**config.mk**
```make
export PLATFORM = asap7
export DESIGN_NAME = jtb_nway
export DESIGN_NICKNAME = d
export VERILOG_FILES = /design/src/rtl/jtb_nway.sv
export SDC_FILE = /design/constraint.sdc
export NUM_CORES = 2
export LEC_CHECK = 0
export BUFFER_PORTS_ARGS = -buffer_cell BUFx2_ASAP7_75t_R
export CAP_MARGIN = 20
export CORE_MARGIN = 1
export CORE_UTILIZATION = 50
export CORNER = TC
export DETAILED_ROUTE_END_ITERATION = 8
export PLACE_DENSITY = 0.71
export SLEW_MARGIN = 20
export SYNTH_ARGS = -nofsm -noshare
export SYNTH_HDL_FRONTEND = slang
export SYNTH_SLANG_ARGS = --single-unit
```
**constraint.sdc**
```tcl
# times in ps, capacitances in fF
create_clock -name clk -period 610 [get_ports clk]
set_input_delay 61 -clock clk [delete_from_list [all_inputs] [get_ports clk]]
set_output_delay 61 -clock clk [all_outputs]
set_load 1 [all_outputs]
```
**src/rtl/jtb_nway.sv**
```systemverilog
// jtb_nway: N-way set-associative jump target buffer with tree-PLRU replacement.
// After reset or flush, a sweep invalidates one set per cycle before the table is usable.
// Ports:
//   clk, resetn                 clock, asynchronous active-low reset
//   flush                       pulse: invalidate every entry (restarts the sweep)
//   lookup_pc                   fetch PC to predict
//   hit, hit_jal, predict_pc    same-cycle lookup result (combinational, 0 on miss)
//   upd_valid, upd_pc,
//   upd_target, upd_is_jal      resolved jump written back from EXE
//   init_done                   1 once the sweep has finished
module jtb_nway #(
  parameter int unsigned ASSOCIATIVITY = 4,
  parameter int unsigned SET_NUM       = 8,
  parameter int unsigned TAG_BITS      = 18,
  parameter int unsigned TAG_LSB       = 2,
  parameter int unsigned INDEX_LSB     = 5
) (
  input  logic        clk,
  input  logic        resetn,
  input  logic        flush,
  input  logic [31:0] lookup_pc,
  output logic        hit,
  output logic        hit_jal,
  output logic [31:0] predict_pc,
  input  logic        upd_valid,
  input  logic [31:0] upd_pc,
  input  logic [31:0] upd_target,
  input  logic        upd_is_jal,
  output logic        init_done
);

  localparam int unsigned WAY_W  = $clog2(ASSOCIATIVITY);
  localparam int unsigned IDX_W  = $clog2(SET_NUM);
  localparam int unsigned PLRU_W = ASSOCIATIVITY - 1;

  typedef enum logic {ST_SWEEP = 1'b0, ST_RUN = 1'b1} state_t;

  state_t             r_state, w_state_nxt;
  logic [IDX_W-1:0]   r_sweep_idx, w_sweep_idx_nxt;
  logic               w_run, w_sweep;

  logic [ASSOCIATIVITY-1:0] r_valid [SET_NUM];
  logic [ASSOCIATIVITY-1:0] r_jal   [SET_NUM];
  logic [TAG_BITS-1:0]      r_tag   [SET_NUM][ASSOCIATIVITY];
  logic [31:0]              r_tgt   [SET_NUM][ASSOCIATIVITY];
  logic [PLRU_W-1:0]        r_plru  [SET_NUM];

  // Tree PLRU helpers. Level l of the path to way w visits node 2^l-1 + (w >> (WAY_W-l))
  // and branches right when bit (WAY_W-1-l) of w is set.
  function automatic logic [WAY_W-1:0] plru_victim(input logic [PLRU_W-1:0] bits);
    int   v, node, dir;
    logic ok;
    v = 0;
    for (int w = 0; w < int'(ASSOCIATIVITY); w++) begin
      ok = 1'b1;
      for (int l = 0; l < int'(WAY_W); l++) begin
        node = (1 << l) - 1 + (w >> (int'(WAY_W) - l));
        dir  = (w >> (int'(WAY_W) - 1 - l)) & 1;
        for (int n = 0; n < int'(PLRU_W); n++)
          if (n == node && bits[n] != dir[0]) ok = 1'b0;
      end
      if (ok) v = w;
    end
    return WAY_W'(v);
  endfunction

  // Point every node on the path away from the touched way.
  function automatic logic [PLRU_W-1:0] plru_touch(input logic [PLRU_W-1:0] bits,
                                                   input logic [WAY_W-1:0]  way);
    logic [PLRU_W-1:0] r;
    int                wy, node, dir;
    r  = bits;
    wy = 32'(way);
    for (int l = 0; l < int'(WAY_W); l++) begin
      node = (1 << l) - 1 + (wy >> (int'(WAY_W) - l));
      dir  = (wy >> (int'(WAY_W) - 1 - l)) & 1;
      for (int n = 0; n < int'(PLRU_W); n++)
        if (n == node) r[n] = (dir == 0);
    end
    return r;
  endfunction

  // FSM state register
  always_ff @(posedge clk or negedge resetn) begin
    if (!resetn) begin
      r_state     <= ST_SWEEP;
      r_sweep_idx <= '0;
    end else begin
      r_state     <= w_state_nxt;
      r_sweep_idx <= w_sweep_idx_nxt;
    end
  end

  // FSM next state; the sweep index wraps to 0 naturally after the last set
  always_comb begin
    w_state_nxt     = r_state;
    w_sweep_idx_nxt = r_sweep_idx;
    case (r_state)
      ST_SWEEP: begin
        if (flush) begin
          w_sweep_idx_nxt = '0;
        end else begin
          w_sweep_idx_nxt = r_sweep_idx + IDX_W'(1);
          if (r_sweep_idx == IDX_W'(SET_NUM - 1)) w_state_nxt = ST_RUN;
        end
      end
      ST_RUN: begin
        if (flush) begin
          w_state_nxt     = ST_SWEEP;
          w_sweep_idx_nxt = '0;
        end
      end
      default: begin
        w_state_nxt     = ST_SWEEP;
        w_sweep_idx_nxt = '0;
      end
    endcase
  end

  // FSM outputs
  always_comb begin
    w_run   = 1'b0;
    w_sweep = 1'b0;
    case (r_state)
      ST_RUN:   w_run   = 1'b1;
      default:  w_sweep = 1'b1;
    endcase
  end

  assign init_done = w_run;

  // Lookup: tags are unique per set, so at most one way matches
  logic [IDX_W-1:0]    w_lk_set;
  logic [TAG_BITS-1:0] w_lk_tag;
  logic                w_lk_match;
  logic [WAY_W-1:0]    w_lk_way;

  assign w_lk_set = lookup_pc[INDEX_LSB +: IDX_W];
  assign w_lk_tag = lookup_pc[TAG_LSB +: TAG_BITS];

  always_comb begin
    w_lk_match = 1'b0;
    w_lk_way   = '0;
    for (int w = 0; w < int'(ASSOCIATIVITY); w++) begin
      if (r_valid[w_lk_set][w] && r_tag[w_lk_set][w] == w_lk_tag) begin
        w_lk_match = 1'b1;
        w_lk_way   = WAY_W'(w);
      end
    end
  end

  assign hit        = w_run & w_lk_match;
  assign hit_jal    = hit & r_jal[w_lk_set][w_lk_way];
  assign predict_pc = hit ? r_tgt[w_lk_set][w_lk_way] : 32'h0;

  // Update way select: tag hit, else lowest invalid way, else PLRU victim
  logic [IDX_W-1:0]    w_up_set;
  logic [TAG_BITS-1:0] w_up_tag;
  logic                w_up_match, w_inv_any, w_up_en, w_lk_touch;
  logic [WAY_W-1:0]    w_up_match_way, w_inv_way, w_up_way;

  assign w_up_set = upd_pc[INDEX_LSB +: IDX_W];
  assign w_up_tag = upd_pc[TAG_LSB +: TAG_BITS];

  always_comb begin
    w_up_match     = 1'b0;
    w_up_match_way = '0;
    w_inv_any      = 1'b0;
    w_inv_way      = '0;
    for (int w = int'(ASSOCIATIVITY) - 1; w >= 0; w--) begin
      if (r_valid[w_up_set][w] && r_tag[w_up_set][w] == w_up_tag) begin
        w_up_match     = 1'b1;
        w_up_match_way = WAY_W'(w);
      end
      if (!r_valid[w_up_set][w]) begin
        w_inv_any = 1'b1;
        w_inv_way = WAY_W'(w);
      end
    end
    if (w_up_match)     w_up_way = w_up_match_way;
    else if (w_inv_any) w_up_way = w_inv_way;
    else                w_up_way = plru_victim(r_plru[w_up_set]);
  end

  // Flush beats update; an update's touch beats a lookup touch in the same set
  assign w_up_en    = w_run & upd_valid & ~flush;
  assign w_lk_touch = hit & ~flush & ~(w_up_en && (w_up_set == w_lk_set));

  // Table storage; the sweep is what invalidates, so no reset is needed here
  always_ff @(posedge clk) begin
    if (w_sweep) begin
      r_valid[r_sweep_idx] <= '0;
      r_plru[r_sweep_idx]  <= '0;
    end else begin
      if (w_lk_touch) r_plru[w_lk_set] <= plru_touch(r_plru[w_lk_set], w_lk_way);
      if (w_up_en) begin
        r_valid[w_up_set][w_up_way] <= 1'b1;
        r_jal[w_up_set][w_up_way]   <= upd_is_jal;
        r_tag[w_up_set][w_up_way]   <= w_up_tag;
        r_tgt[w_up_set][w_up_way]   <= upd_target;
        r_plru[w_up_set]            <= plru_touch(r_plru[w_up_set], w_up_way);
      end
    end
  end

  // PC bits outside tag/index are intentionally ignored
  logic w_unused;
  assign w_unused = ^{lookup_pc, upd_pc};

endmodule

```
**asap7_excerpts/config.mk**
```make
# Excerpt of asap7/config.mk
# A value set with ?= is a default, which the design's own settings replace.
export DONT_USE_CELLS          = *x1p*_ASAP7* *xp*_ASAP7*
export DONT_USE_CELLS          += SDF* ICG*
export PLACE_DENSITY ?= 0.60
export MIN_ROUTING_LAYER       ?= M2
export MIN_CLK_ROUTING_LAYER   ?= M4
export MAX_ROUTING_LAYER       ?= M7
```
**asap7_excerpts/tech.lef**
```lef
# Excerpt of asap7/lef/asap7_tech_1x_201209.lef
LAYER M2
  TYPE ROUTING ;
  DIRECTION HORIZONTAL ;
  WIDTH 0.018 ;
  PITCH 0.045 0.036 ;
END M2
LAYER M3
  TYPE ROUTING ;
  DIRECTION VERTICAL ;
  PITCH 0.036 ;
  WIDTH 0.018 ;
END M3
LAYER M4
  TYPE ROUTING ;
  DIRECTION HORIZONTAL ;
  PITCH 0.048 ;
  WIDTH 0.024 ;
END M4
LAYER M5
  TYPE ROUTING ;
  DIRECTION VERTICAL ;
  PITCH 0.048 ;
  WIDTH 0.024 ;
END M5
LAYER M6
  TYPE ROUTING ;
  DIRECTION HORIZONTAL ;
  PITCH 0.064 ;
  WIDTH 0.032 ;
END M6
LAYER M7
  TYPE ROUTING ;
  DIRECTION VERTICAL ;
  PITCH 0.064 ;
  WIDTH 0.032 ;
  TYPE ROUTING ;
  DIRECTION VERTICAL ;
END M7
# Excerpt of asap7/lef/asap7sc7p5t_28_R_1x_220121a.lef
SITE asap7sc7p5t
  CLASS CORE ;
  SIZE 0.054 BY 0.270 ;
END asap7sc7p5t
```
**asap7_excerpts/setRC.tcl**
```tcl
# Excerpt of asap7/setRC.tcl
# Resistance in kohm and capacitance in fF, per um of wire. Final timing uses extracted values instead.
set_layer_rc -layer M2 -resistance 4.62311E-02 -capacitance 1.84542E-01
set_layer_rc -layer M3 -resistance 3.63251E-02 -capacitance 1.53955E-01
set_layer_rc -layer M4 -resistance 2.03083E-02 -capacitance 1.89434E-01
set_layer_rc -layer M5 -resistance 1.93005E-02 -capacitance 1.71593E-01
set_layer_rc -layer M6 -resistance 1.18619E-02 -capacitance 1.76146E-01
set_layer_rc -layer M7 -resistance 1.25311E-02 -capacitance 1.47030E-01
set_wire_rc -signal -resistance 3.23151E-02 -capacitance 1.73323E-01
set_wire_rc -clock -resistance 5.13971E-02 -capacitance 1.44549E-01
```
**asap7_excerpts/cells.lib**
```liberty
/* An excerpt, not the whole library; the values are those that the flow read. Cells: for some kinds
   of gate, the type with the most total area after synthesis. It also covers part of the worst
   setup path after layout. Some of that path's arcs have their delay table, in full. Further tables
   are examples, with their first few index points only. All files have the units and conditions of
   the first. Everything else is left out. */
/* asap7/lib/NLDM/asap7sc7p5t_AO_RVT_TT_nldm_211120.lib.gz */
library (asap7sc7p5t_AO_RVT_TT_nldm_211120) {
  delay_model : table_lookup;
  capacitive_load_unit (1,ff);
  leakage_power_unit : "1pW";
  time_unit : "1ps";
  voltage_unit : "1V";
  nom_temperature : 25;
  nom_voltage : 0.7;
  operating_conditions (PVT_0P7V_25C) {
    process : 1;
    temperature : 25;
    voltage : 0.7;
  }
  cell (AO21x1_ASAP7_75t_R) {
    area : 0.08748;
    leakage_power () {
      value : 121.333;
    }
    pin (Y) {
      direction : output;
      function : "(A1 * A2) + (B)";
    }
    pin (A1) {
      direction : input;
      capacitance : 0.556025;
    }
    pin (A2) {
      direction : input;
      capacitance : 0.57002;
    }
    pin (B) {
      direction : input;
      capacitance : 0.570737;
    }
  }
}
/* asap7/lib/NLDM/asap7sc7p5t_INVBUF_RVT_TT_nldm_220122.lib.gz */
library (asap7sc7p5t_INVBUF_RVT_TT_nldm_211120) {
  lu_table_template (delay_template_7x7_x1) {
    variable_1 : input_net_transition;
    variable_2 : total_output_net_capacitance;
  }
  cell (BUFx6f_ASAP7_75t_R) {
    area : 0.1458;
    pin (Y) {
      direction : output;
      function : "A";
      timing () {
        related_pin : "A";
        timing_sense : positive_unate;
        timing_type : combinational;
        cell_fall (delay_template_7x7_x1) {
          index_1 ("5, 10, 20, 40, 80, 160, 320");
          index_2 ("2.88, 5.76, 11.52, 23.04, 46.08, 92.16, 184.32");
          values ( \
            "15.8558, 18.1043, 21.8641, 28.5753, 41.4033, 66.7055, 117.228", \
            "17.6858, 19.9362, 23.7036, 30.4251, 43.2495, 68.5685, 119.083", \
            "21.2604, 23.4789, 27.2467, 33.9522, 46.7578, 72.028, 122.543", \
            "27.2737, 29.6023, 33.501, 40.2615, 53.0502, 78.4474, 128.971", \
            "35.5785, 38.1133, 42.1747, 49.1103, 61.9839, 87.2891, 137.748", \
            "46.8189, 49.6562, 54.0969, 61.3466, 74.2953, 99.6163, 150.213", \
            "62.2754, 65.5446, 70.569, 78.3292, 91.6669, 116.761, 167" \
          );
        }
      }
    }
    pin (A) {
      direction : input;
      capacitance : 1.20287;
    }
  }
}
/* asap7/lib/NLDM/asap7sc7p5t_OA_RVT_TT_nldm_211120.lib.gz */
library (asap7sc7p5t_OA_RVT_TT_nldm_211120) {
  cell (OA211x2_ASAP7_75t_R) {
    area : 0.11664;
    leakage_power () {
      value : 158.446;
    }
    pin (Y) {
      direction : output;
      function : "(A1 * B * C) + (A2 * B * C)";
    }
    pin (A1) {
      direction : input;
      capacitance : 0.488092;
    }
    pin (A2) {
      direction : input;
      capacitance : 0.516908;
    }
    pin (B) {
      direction : input;
      capacitance : 0.393812;
    }
    pin (C) {
      direction : input;
      capacitance : 0.404454;
    }
  }
}
/* asap7/lib/NLDM/asap7sc7p5t_SEQ_RVT_TT_nldm_220123.lib */
library (asap7sc7p5t_SEQ_RVT_TT_nldm_220123) {
  power_lut_template (passive_power_template_7x1) {
    variable_1 : input_transition_time;
  }
  cell (DFFHQNx1_ASAP7_75t_R) {
    area : 0.2916;
    leakage_power () {
      value : 229.737;
    }
    pin (QN) {
      direction : output;
      function : "IQN";
    }
    pin (CLK) {
      direction : input;
      capacitance : 0.474736;
      internal_power () {
        when : "(!D * !QN)";
        fall_power (passive_power_template_7x1) {
          index_1 ("5, 10, 20");
          values ( \
            "0.573837, 0.570405, 0.564506" \
          );
        }
      }
    }
    pin (D) {
      direction : input;
      capacitance : 0.558822;
    }
    ff (IQN,IQNN) {
      clocked_on : "CLK";
      next_state : "!D";
    }
  }
}
/* asap7/lib/NLDM/asap7sc7p5t_SIMPLE_RVT_TT_nldm_211120.lib.gz */
library (asap7sc7p5t_SIMPLE_RVT_TT_nldm_211120) {
  lu_table_template (delay_template_7x7_x1) {
    variable_1 : input_net_transition;
    variable_2 : total_output_net_capacitance;
  }
  cell (AND4x1_ASAP7_75t_R) {
    area : 0.10206;
    pin (Y) {
      direction : output;
      function : "(A * B * C * D)";
      timing () {
        related_pin : "B";
        timing_sense : positive_unate;
        timing_type : combinational;
        cell_rise (delay_template_7x7_x1) {
          index_1 ("5, 10, 20, 40, 80, 160, 320");
          index_2 ("0.72, 1.44, 2.88, 5.76, 11.52, 23.04, 46.08");
          values ( \
            "27.9987, 32.177, 39.1535, 51.4281, 74.5674, 120.1, 210.929", \
            "29.0644, 33.2194, 40.2012, 52.5087, 75.6358, 121.175, 212.004", \
            "31.2459, 35.3909, 42.3627, 54.6418, 77.7874, 123.332, 214.163", \
            "35.6354, 39.8292, 46.6872, 59.0501, 82.215, 127.782, 218.62", \
            "42.0412, 46.3338, 53.5603, 66.1227, 89.52, 135.085, 225.929", \
            "51.1618, 55.6198, 62.8849, 75.5051, 99.0719, 145.125, 235.973", \
            "64.4875, 69.4905, 77.0431, 90.1199, 113.503, 159.265, 250.59" \
          );
        }
      }
    }
    pin (A) {
      direction : input;
      capacitance : 0.59462;
    }
    pin (B) {
      direction : input;
      capacitance : 0.552521;
    }
    pin (C) {
      direction : input;
      capacitance : 0.549304;
    }
    pin (D) {
      direction : input;
      capacitance : 0.567779;
    }
  }
  cell (NAND2x1_ASAP7_75t_R) {
    area : 0.08748;
    leakage_power () {
      value : 91.2355;
    }
    pin (Y) {
      direction : output;
      function : "(!A) + (!B)";
      timing () {
        related_pin : "B";
        timing_sense : negative_unate;
        timing_type : combinational;
        cell_fall (delay_template_7x7_x1) {
          index_1 ("5, 10, 20, 40, 80, 160, 320");
          index_2 ("0.72, 1.44, 2.88, 5.76, 11.52, 23.04, 46.08");
          values ( \
            "6.5223, 8.65977, 12.8212, 21.0656, 37.5115, 70.413, 136.198", \
            "8.14373, 10.2745, 14.4145, 22.6994, 39.1016, 72.107, 137.834", \
            "10.2158, 13.1088, 17.7457, 25.9856, 42.3784, 75.3163, 141.036", \
            "12.9037, 16.8992, 23.1671, 32.7547, 49.335, 82.1571, 147.899", \
            "15.9811, 21.3879, 30.0204, 43.0511, 62.8081, 95.4389, 161.352", \
            "19.2702, 26.6206, 38.4652, 56.308, 82.4591, 122.475, 188.335", \
            "21.6028, 31.7518, 47.6553, 72.2157, 108.6, 161.703, 241.635" \
          );
        }
      }
    }
    pin (A) {
      direction : input;
      capacitance : 0.990183;
    }
    pin (B) {
      direction : input;
      capacitance : 0.990331;
    }
  }
}
```
# --- Cells and area after synthesis, for the excerpt's cell types ---
synth_cells_by_type:
  columns: ["lib_cell", "count", "total_area_um2"]
  rows:
  - ["DFFHQNx1", 1688, 492.221]
  - ["AO21x1", 1646, 143.992]
  - ["NAND2x1", 1076, 94.128]
  - ["OA211x2", 698, 81.415]
  - ["AND4x1", 51, 5.205]
  - ["BUFx6f", 28, 4.082]
  - ["types not in the excerpt (46)", 5246, 442.416]
  - ["total", 10433, 1263.459]

# --- Cell delays on the worst setup path of the routed design ---
# Extracted parasitics: loads include the wires, and delays are computed at the effective capacitance, not at the whole load.
layout_launch:
  kind: "input-to-output"
  input_arrival_ps: 61.0
layout_arcs:
  columns: ["lib_cell", "pins", "edge_in_out", "input_wire_delay_ps", "input_transition_ps", "fanout", "load_cap_fF", "arc_delay_ps"]
  rows:
  - ["BUFx8", "A->Y", "fall->fall", 0.1, 0.2, 19, 35.67, 28.3]
  - ["BUFx10", "A->Y", "fall->fall", 3.3, 47.5, 71, 68.08, 42.9]
  - ["BUFx12f", "A->Y", "fall->fall", 56.7, 181.7, 41, 40.76, 58.3]
  - ["OR3x1", "C->Y", "fall->fall", 7.1, 45.2, 1, 1.02, 37.0]
  - ["AND3x1", "C->Y", "fall->fall", 0.1, 14.5, 1, 0.70, 18.5]
  - ["OR3x1", "C->Y", "fall->fall", 0.1, 8.7, 1, 1.09, 30.6]
  - ["NAND2x1", "A->Y", "fall->rise", 0.1, 15.3, 2, 3.10, 23.4]
  - ["AND4x1", "B->Y", "rise->rise", 1.0, 35.2, 1, 0.82, 35.1]
  - ["AND4x1", "A->Y", "rise->rise", 0.1, 15.6, 1, 2.52, 38.2]
  - ["OR3x1", "C->Y", "rise->rise", 0.6, 30.9, 2, 2.73, 29.8]
  - ["NAND2x1", "B->Y", "rise->fall", 0.6, 28.2, 1, 1.22, 13.6]
  - ["BUFx6f", "A->Y", "fall->fall", 0.0, 18.6, 4, 11.52, 23.6]
  - ["BUFx6f", "A->Y", "fall->fall", 8.3, 32.0, 10, 15.60, 28.9]
  - ["AOI21x1", "B->Y", "fall->rise", 6.0, 32.2, 1, 3.61, 29.9]
  - ["BUFx3", "A->Y", "rise->rise", 1.8, 42.4, 1, 1.23, 25.7]
layout_path_end:
  arrival_ps: 610.8
  t_required_ps: 549.0
  setup_slack_ps: -61.8

==> out/metrics.yaml <==
outcome: "finished, violations left"
violations: "negative setup slack"
async_reset_ff_frac: 0.002364
vdd.ir_drop.worst_mv: 3.520
ios: 136
final_cells: 11122
global_router_s_overall_resource_usage: 0.1617
clk_path_buf_depth: 3
period_minus_slack_ps: 671.8
tritoncts_clock_tree: "done"
globalRoute.totalOverflow: 0
detailedPlacementHpwl_mm: 25.69
worst_hold_path_type: "input pin to flip-flop"
leakagePower_uw: 1.420
grt_start_max_net_pins: 141
period_share: 1.101
hold_viol: 0
proportion_of_synthesized_chip_area_in_sequential_cells: 0.3908
initialDrtViolationCount: 2975
ant_nets_after_route: 0
worst-slew-pin-transition_ps: 296.7
route.detailed.vias_per_inst: 8.962
synthesis.area_mm2: 0.001263
rows: 185
via_count_of_the_first_global_routing_pass: 84703
synth-seq-cells: 1692
fp.dieW_um: 52.27
diodes: 0
chipHeight_um: 52.27
detailedRoute.firstPassIterationCount: 5
clkSlewWorstSetupHoldPaths_ps: 16
synth.yosys.warnings: 1
holdWs_ps: 17.59
fp.dieArea_mm2: 0.002732
synthesis.area_per_instance_um2: 0.1211
r2r_cells: 15
synth_top_cells_by_area: "DFFHQNx1_ASAP7_75t_R, AO21x1_ASAP7_75t_R, NAND2x1_ASAP7_75t_R, OA211x2_ASAP7_75t_R, AND3x1_ASAP7_75t_R"
worstHoldPathCells: 3
holdCritStartpoint: "upd_pc[13]"
setup_ws_ps: -61.78
synth_flop_cell: "DFFHQNx1_ASAP7_75t_R"
end_point_of_the_worst_hold_path: "r_tag[2][11]"
critPathMaxFanout: 71
reg2reg_to: "r_tgt[6][88]"
port_buffers: 107
post-route-drc-count: 0
cts_buffers: 92
syn-instance-count: 10433
gp_congestion: 0.6736
final_util: 0.5435
synth.largest_area_cell: "DFFHQNx1_ASAP7_75t_R"
finalClockSkew_ps: 16.57
htree_num_levels: 3
max_freq_mhz: 1489
grt_first_pass_wirelength_mm: 53.87
synth.top_cell.area_share: 0.3896
route.final.wire_length_mm: 38.53
setup_viol: 34
rsz_0062_raised_after_global_routing: "yes"
crit_arrival_ps: 611
synth.lib_cells_used.distinct: 52
worst-setup-path-type: "input pin to output pin"
numPlacedInstances: 10875
routedWlPerCell_um: 3.464
pwr_density_cell_mw_per_mm2: 5523
worst_setup_path_start_kind: "input pin"
regToRegSetupSlack_ps: 3
max_cap_violations: 0
clkSinkCount: 1692
timing.critical_path.to_type: "output pin"
layout_filler_cell_count: 12305
dr_total_vias: 99672
layout-drive-gt1-share: 0.2527
total_power_uw: 7529
area.growth.synth_to_final_pct: 7.902
drv_slew: 0
clk_latency_ps: 111
final_layout_net_count: 10588
setup_slack_placement_ps: -63.07
clk_root_buffer_cell: "BUFx16f_ASAP7_75t_R"
timing.rr.start: "r_tag[4][52]"
initial_utilization: 0.5037
remaining_max_slew_budget_at_the_tightest_pin: 0.07296
required_time_of_the_worst_setup_path_ps: 549
placeable_core_region_mm2: 0.002508
## worst max-delay path, cell delays in order
cell and delay (ps):
BUFx8_ASAP7_75t_R 28, BUFx10_ASAP7_75t_R 43, BUFx12f_ASAP7_75t_R 58, OR3x1_ASAP7_75t_R 37, AND3x1_ASAP7_75t_R 18, OR3x1_ASAP7_75t_R 31
NAND2x1_ASAP7_75t_R 23, AND4x1_ASAP7_75t_R 35, AND4x1_ASAP7_75t_R 38, OR3x1_ASAP7_75t_R 30, NAND2x1_ASAP7_75t_R 14, BUFx6f_ASAP7_75t_R 24
BUFx6f_ASAP7_75t_R 29, AOI21x1_ASAP7_75t_R 30, BUFx3_ASAP7_75t_R 26
## per-layer routing
| metal | vias up | track usage | routed length, µm |
|---|---|---|---|
| M1 | 35245 | - | - |
| M2 | 54167 | 0.3732 | 12310 |
| M3 | 9228 | 0.3196 | 17930 |
| M4 | 967 | 0.05861 | 6719 |
| M5 | 59 | 0.03998 | 1512 |
| M6 | 6 | 0 | 50 |
| M7 | - | 0.0003226 | 13 |
## cell usage in the layout, fill, tap and decap left out, drive strengths merged, types with 314 or more instances in the layout
cell and count:
DFFHQN 1688, AO21 1660, BUF 1112, INV 1099, NAND2 1077, AND3 892
OA211 698, NOR2 584, OR3 322, OA21 314
## cell usage after synthesis (14+ instances only)
library cell / n
DFFHQNx1_ASAP7_75t_R: 1688
AO21x1_ASAP7_75t_R: 1646
NAND2x1_ASAP7_75t_R: 1076
INVx1_ASAP7_75t_R: 1068
AND3x1_ASAP7_75t_R: 892
BUFx2_ASAP7_75t_R: 874
OA211x2_ASAP7_75t_R: 698
NOR2x1_ASAP7_75t_R: 583
OR3x1_ASAP7_75t_R: 321
OA21x2_ASAP7_75t_R: 314
AND2x2_ASAP7_75t_R: 288
AOI21x1_ASAP7_75t_R: 233
OAI21x1_ASAP7_75t_R: 120
BUFx3_ASAP7_75t_R: 89
XNOR2x2_ASAP7_75t_R: 53
AND4x1_ASAP7_75t_R: 51
OR4x1_ASAP7_75t_R: 42
OA22x2_ASAP7_75t_R: 41
AOI22x1_ASAP7_75t_R: 31
AO32x1_ASAP7_75t_R: 29
BUFx6f_ASAP7_75t_R: 28
OA222x2_ASAP7_75t_R: 23
OAI22x1_ASAP7_75t_R: 23
AO221x1_ASAP7_75t_R: 22
OR2x2_ASAP7_75t_R: 18
AND5x1_ASAP7_75t_R: 16
AOI221x1_ASAP7_75t_R: 16
AOI211x1_ASAP7_75t_R: 15
AO21x2_ASAP7_75t_R: 14
AO22x1_ASAP7_75t_R: 14
## how the worst max path moves through the flow
stage	start	end	cells after the start
floorplan	lookup_pc[6]	predict_pc[10]	16
detailed placement	upd_pc[5]	r_tag[2][38]	18
global route	lookup_pc[5]	predict_pc[20]	15
CTS	r_tag[2][52]	predict_pc[9]	12
global placement	upd_pc[5]	r_tag[2][38]	18
finish	lookup_pc[6]	predict_pc[20]	15
## state kept, by name, summed over array words and instances, names as in the netlist
register,flops
r_state,1
r_tgt,1024
r_plru,24
r_jal,32
r_sweep_idx,3
r_valid,32
r_tag,576
## repair_timing
item | in CTS | in global routing
hold buffers | 20 | 0
gates cloned | 1 | 6
setup buffers | 31 | 15
gates resized for setup | 41 | 38
endpoints found under the setup margin | 34 | 66
endpoints found under the hold margin | 43 | 0
pin swaps | 23 | 18
## stage by stage
| stage | cell area (µm²) | setup TNS (ps) |
|---|---|---|
| floorplan | 1264 | 0 |
| global placement | 1298 | -51897 |
| detailed placement | 1298 | -53778 |
| CTS | 1358 | -1264 |
| global route | 1363 | -1403 |
| finish | 1363 | -1787 |
## power breakdown
group / leakage [µW] / switching (µW) / internal [µW]
logic: 0.969 / 565 / 391
clock network: 0.0856 / 1240 / 1890
registers: 0.365 / 52.0 / 3390
## area by class of cell
class,instances,area (µm²),share of cell area
Timing Repair Buffer,970,107.0,0.07852
Clock inverter,30,3.310,0.002428
Multi-Input combinational cell,6656,644.6,0.4728
Inverter,1071,47.14,0.03458
Clock buffer,142,51.06,0.03745
Tie cell,4,0.1750,0.0001283
Sequential cell,1692,493.7,0.3622
Tap cell,557,16.24,0.01191
## logic make-up (layout without fill, tap and decap cells)
family / after synthesis / after routing / synth area share
AOI/OAI and AO/OA: 3275 / 3275 / 0.2683
xor gates and xnor gates: 66 / 66 / 0.008389
DFF: 1692 / 1692 / 0.3908
buffers and inverters: 2085 / 2213 / 0.1003
and+or+nand+nor: 3314 / 3315 / 0.2322
other: 1 / 4 / 0.00003462
Note: power is estimated with default switching activity, not from simulation.
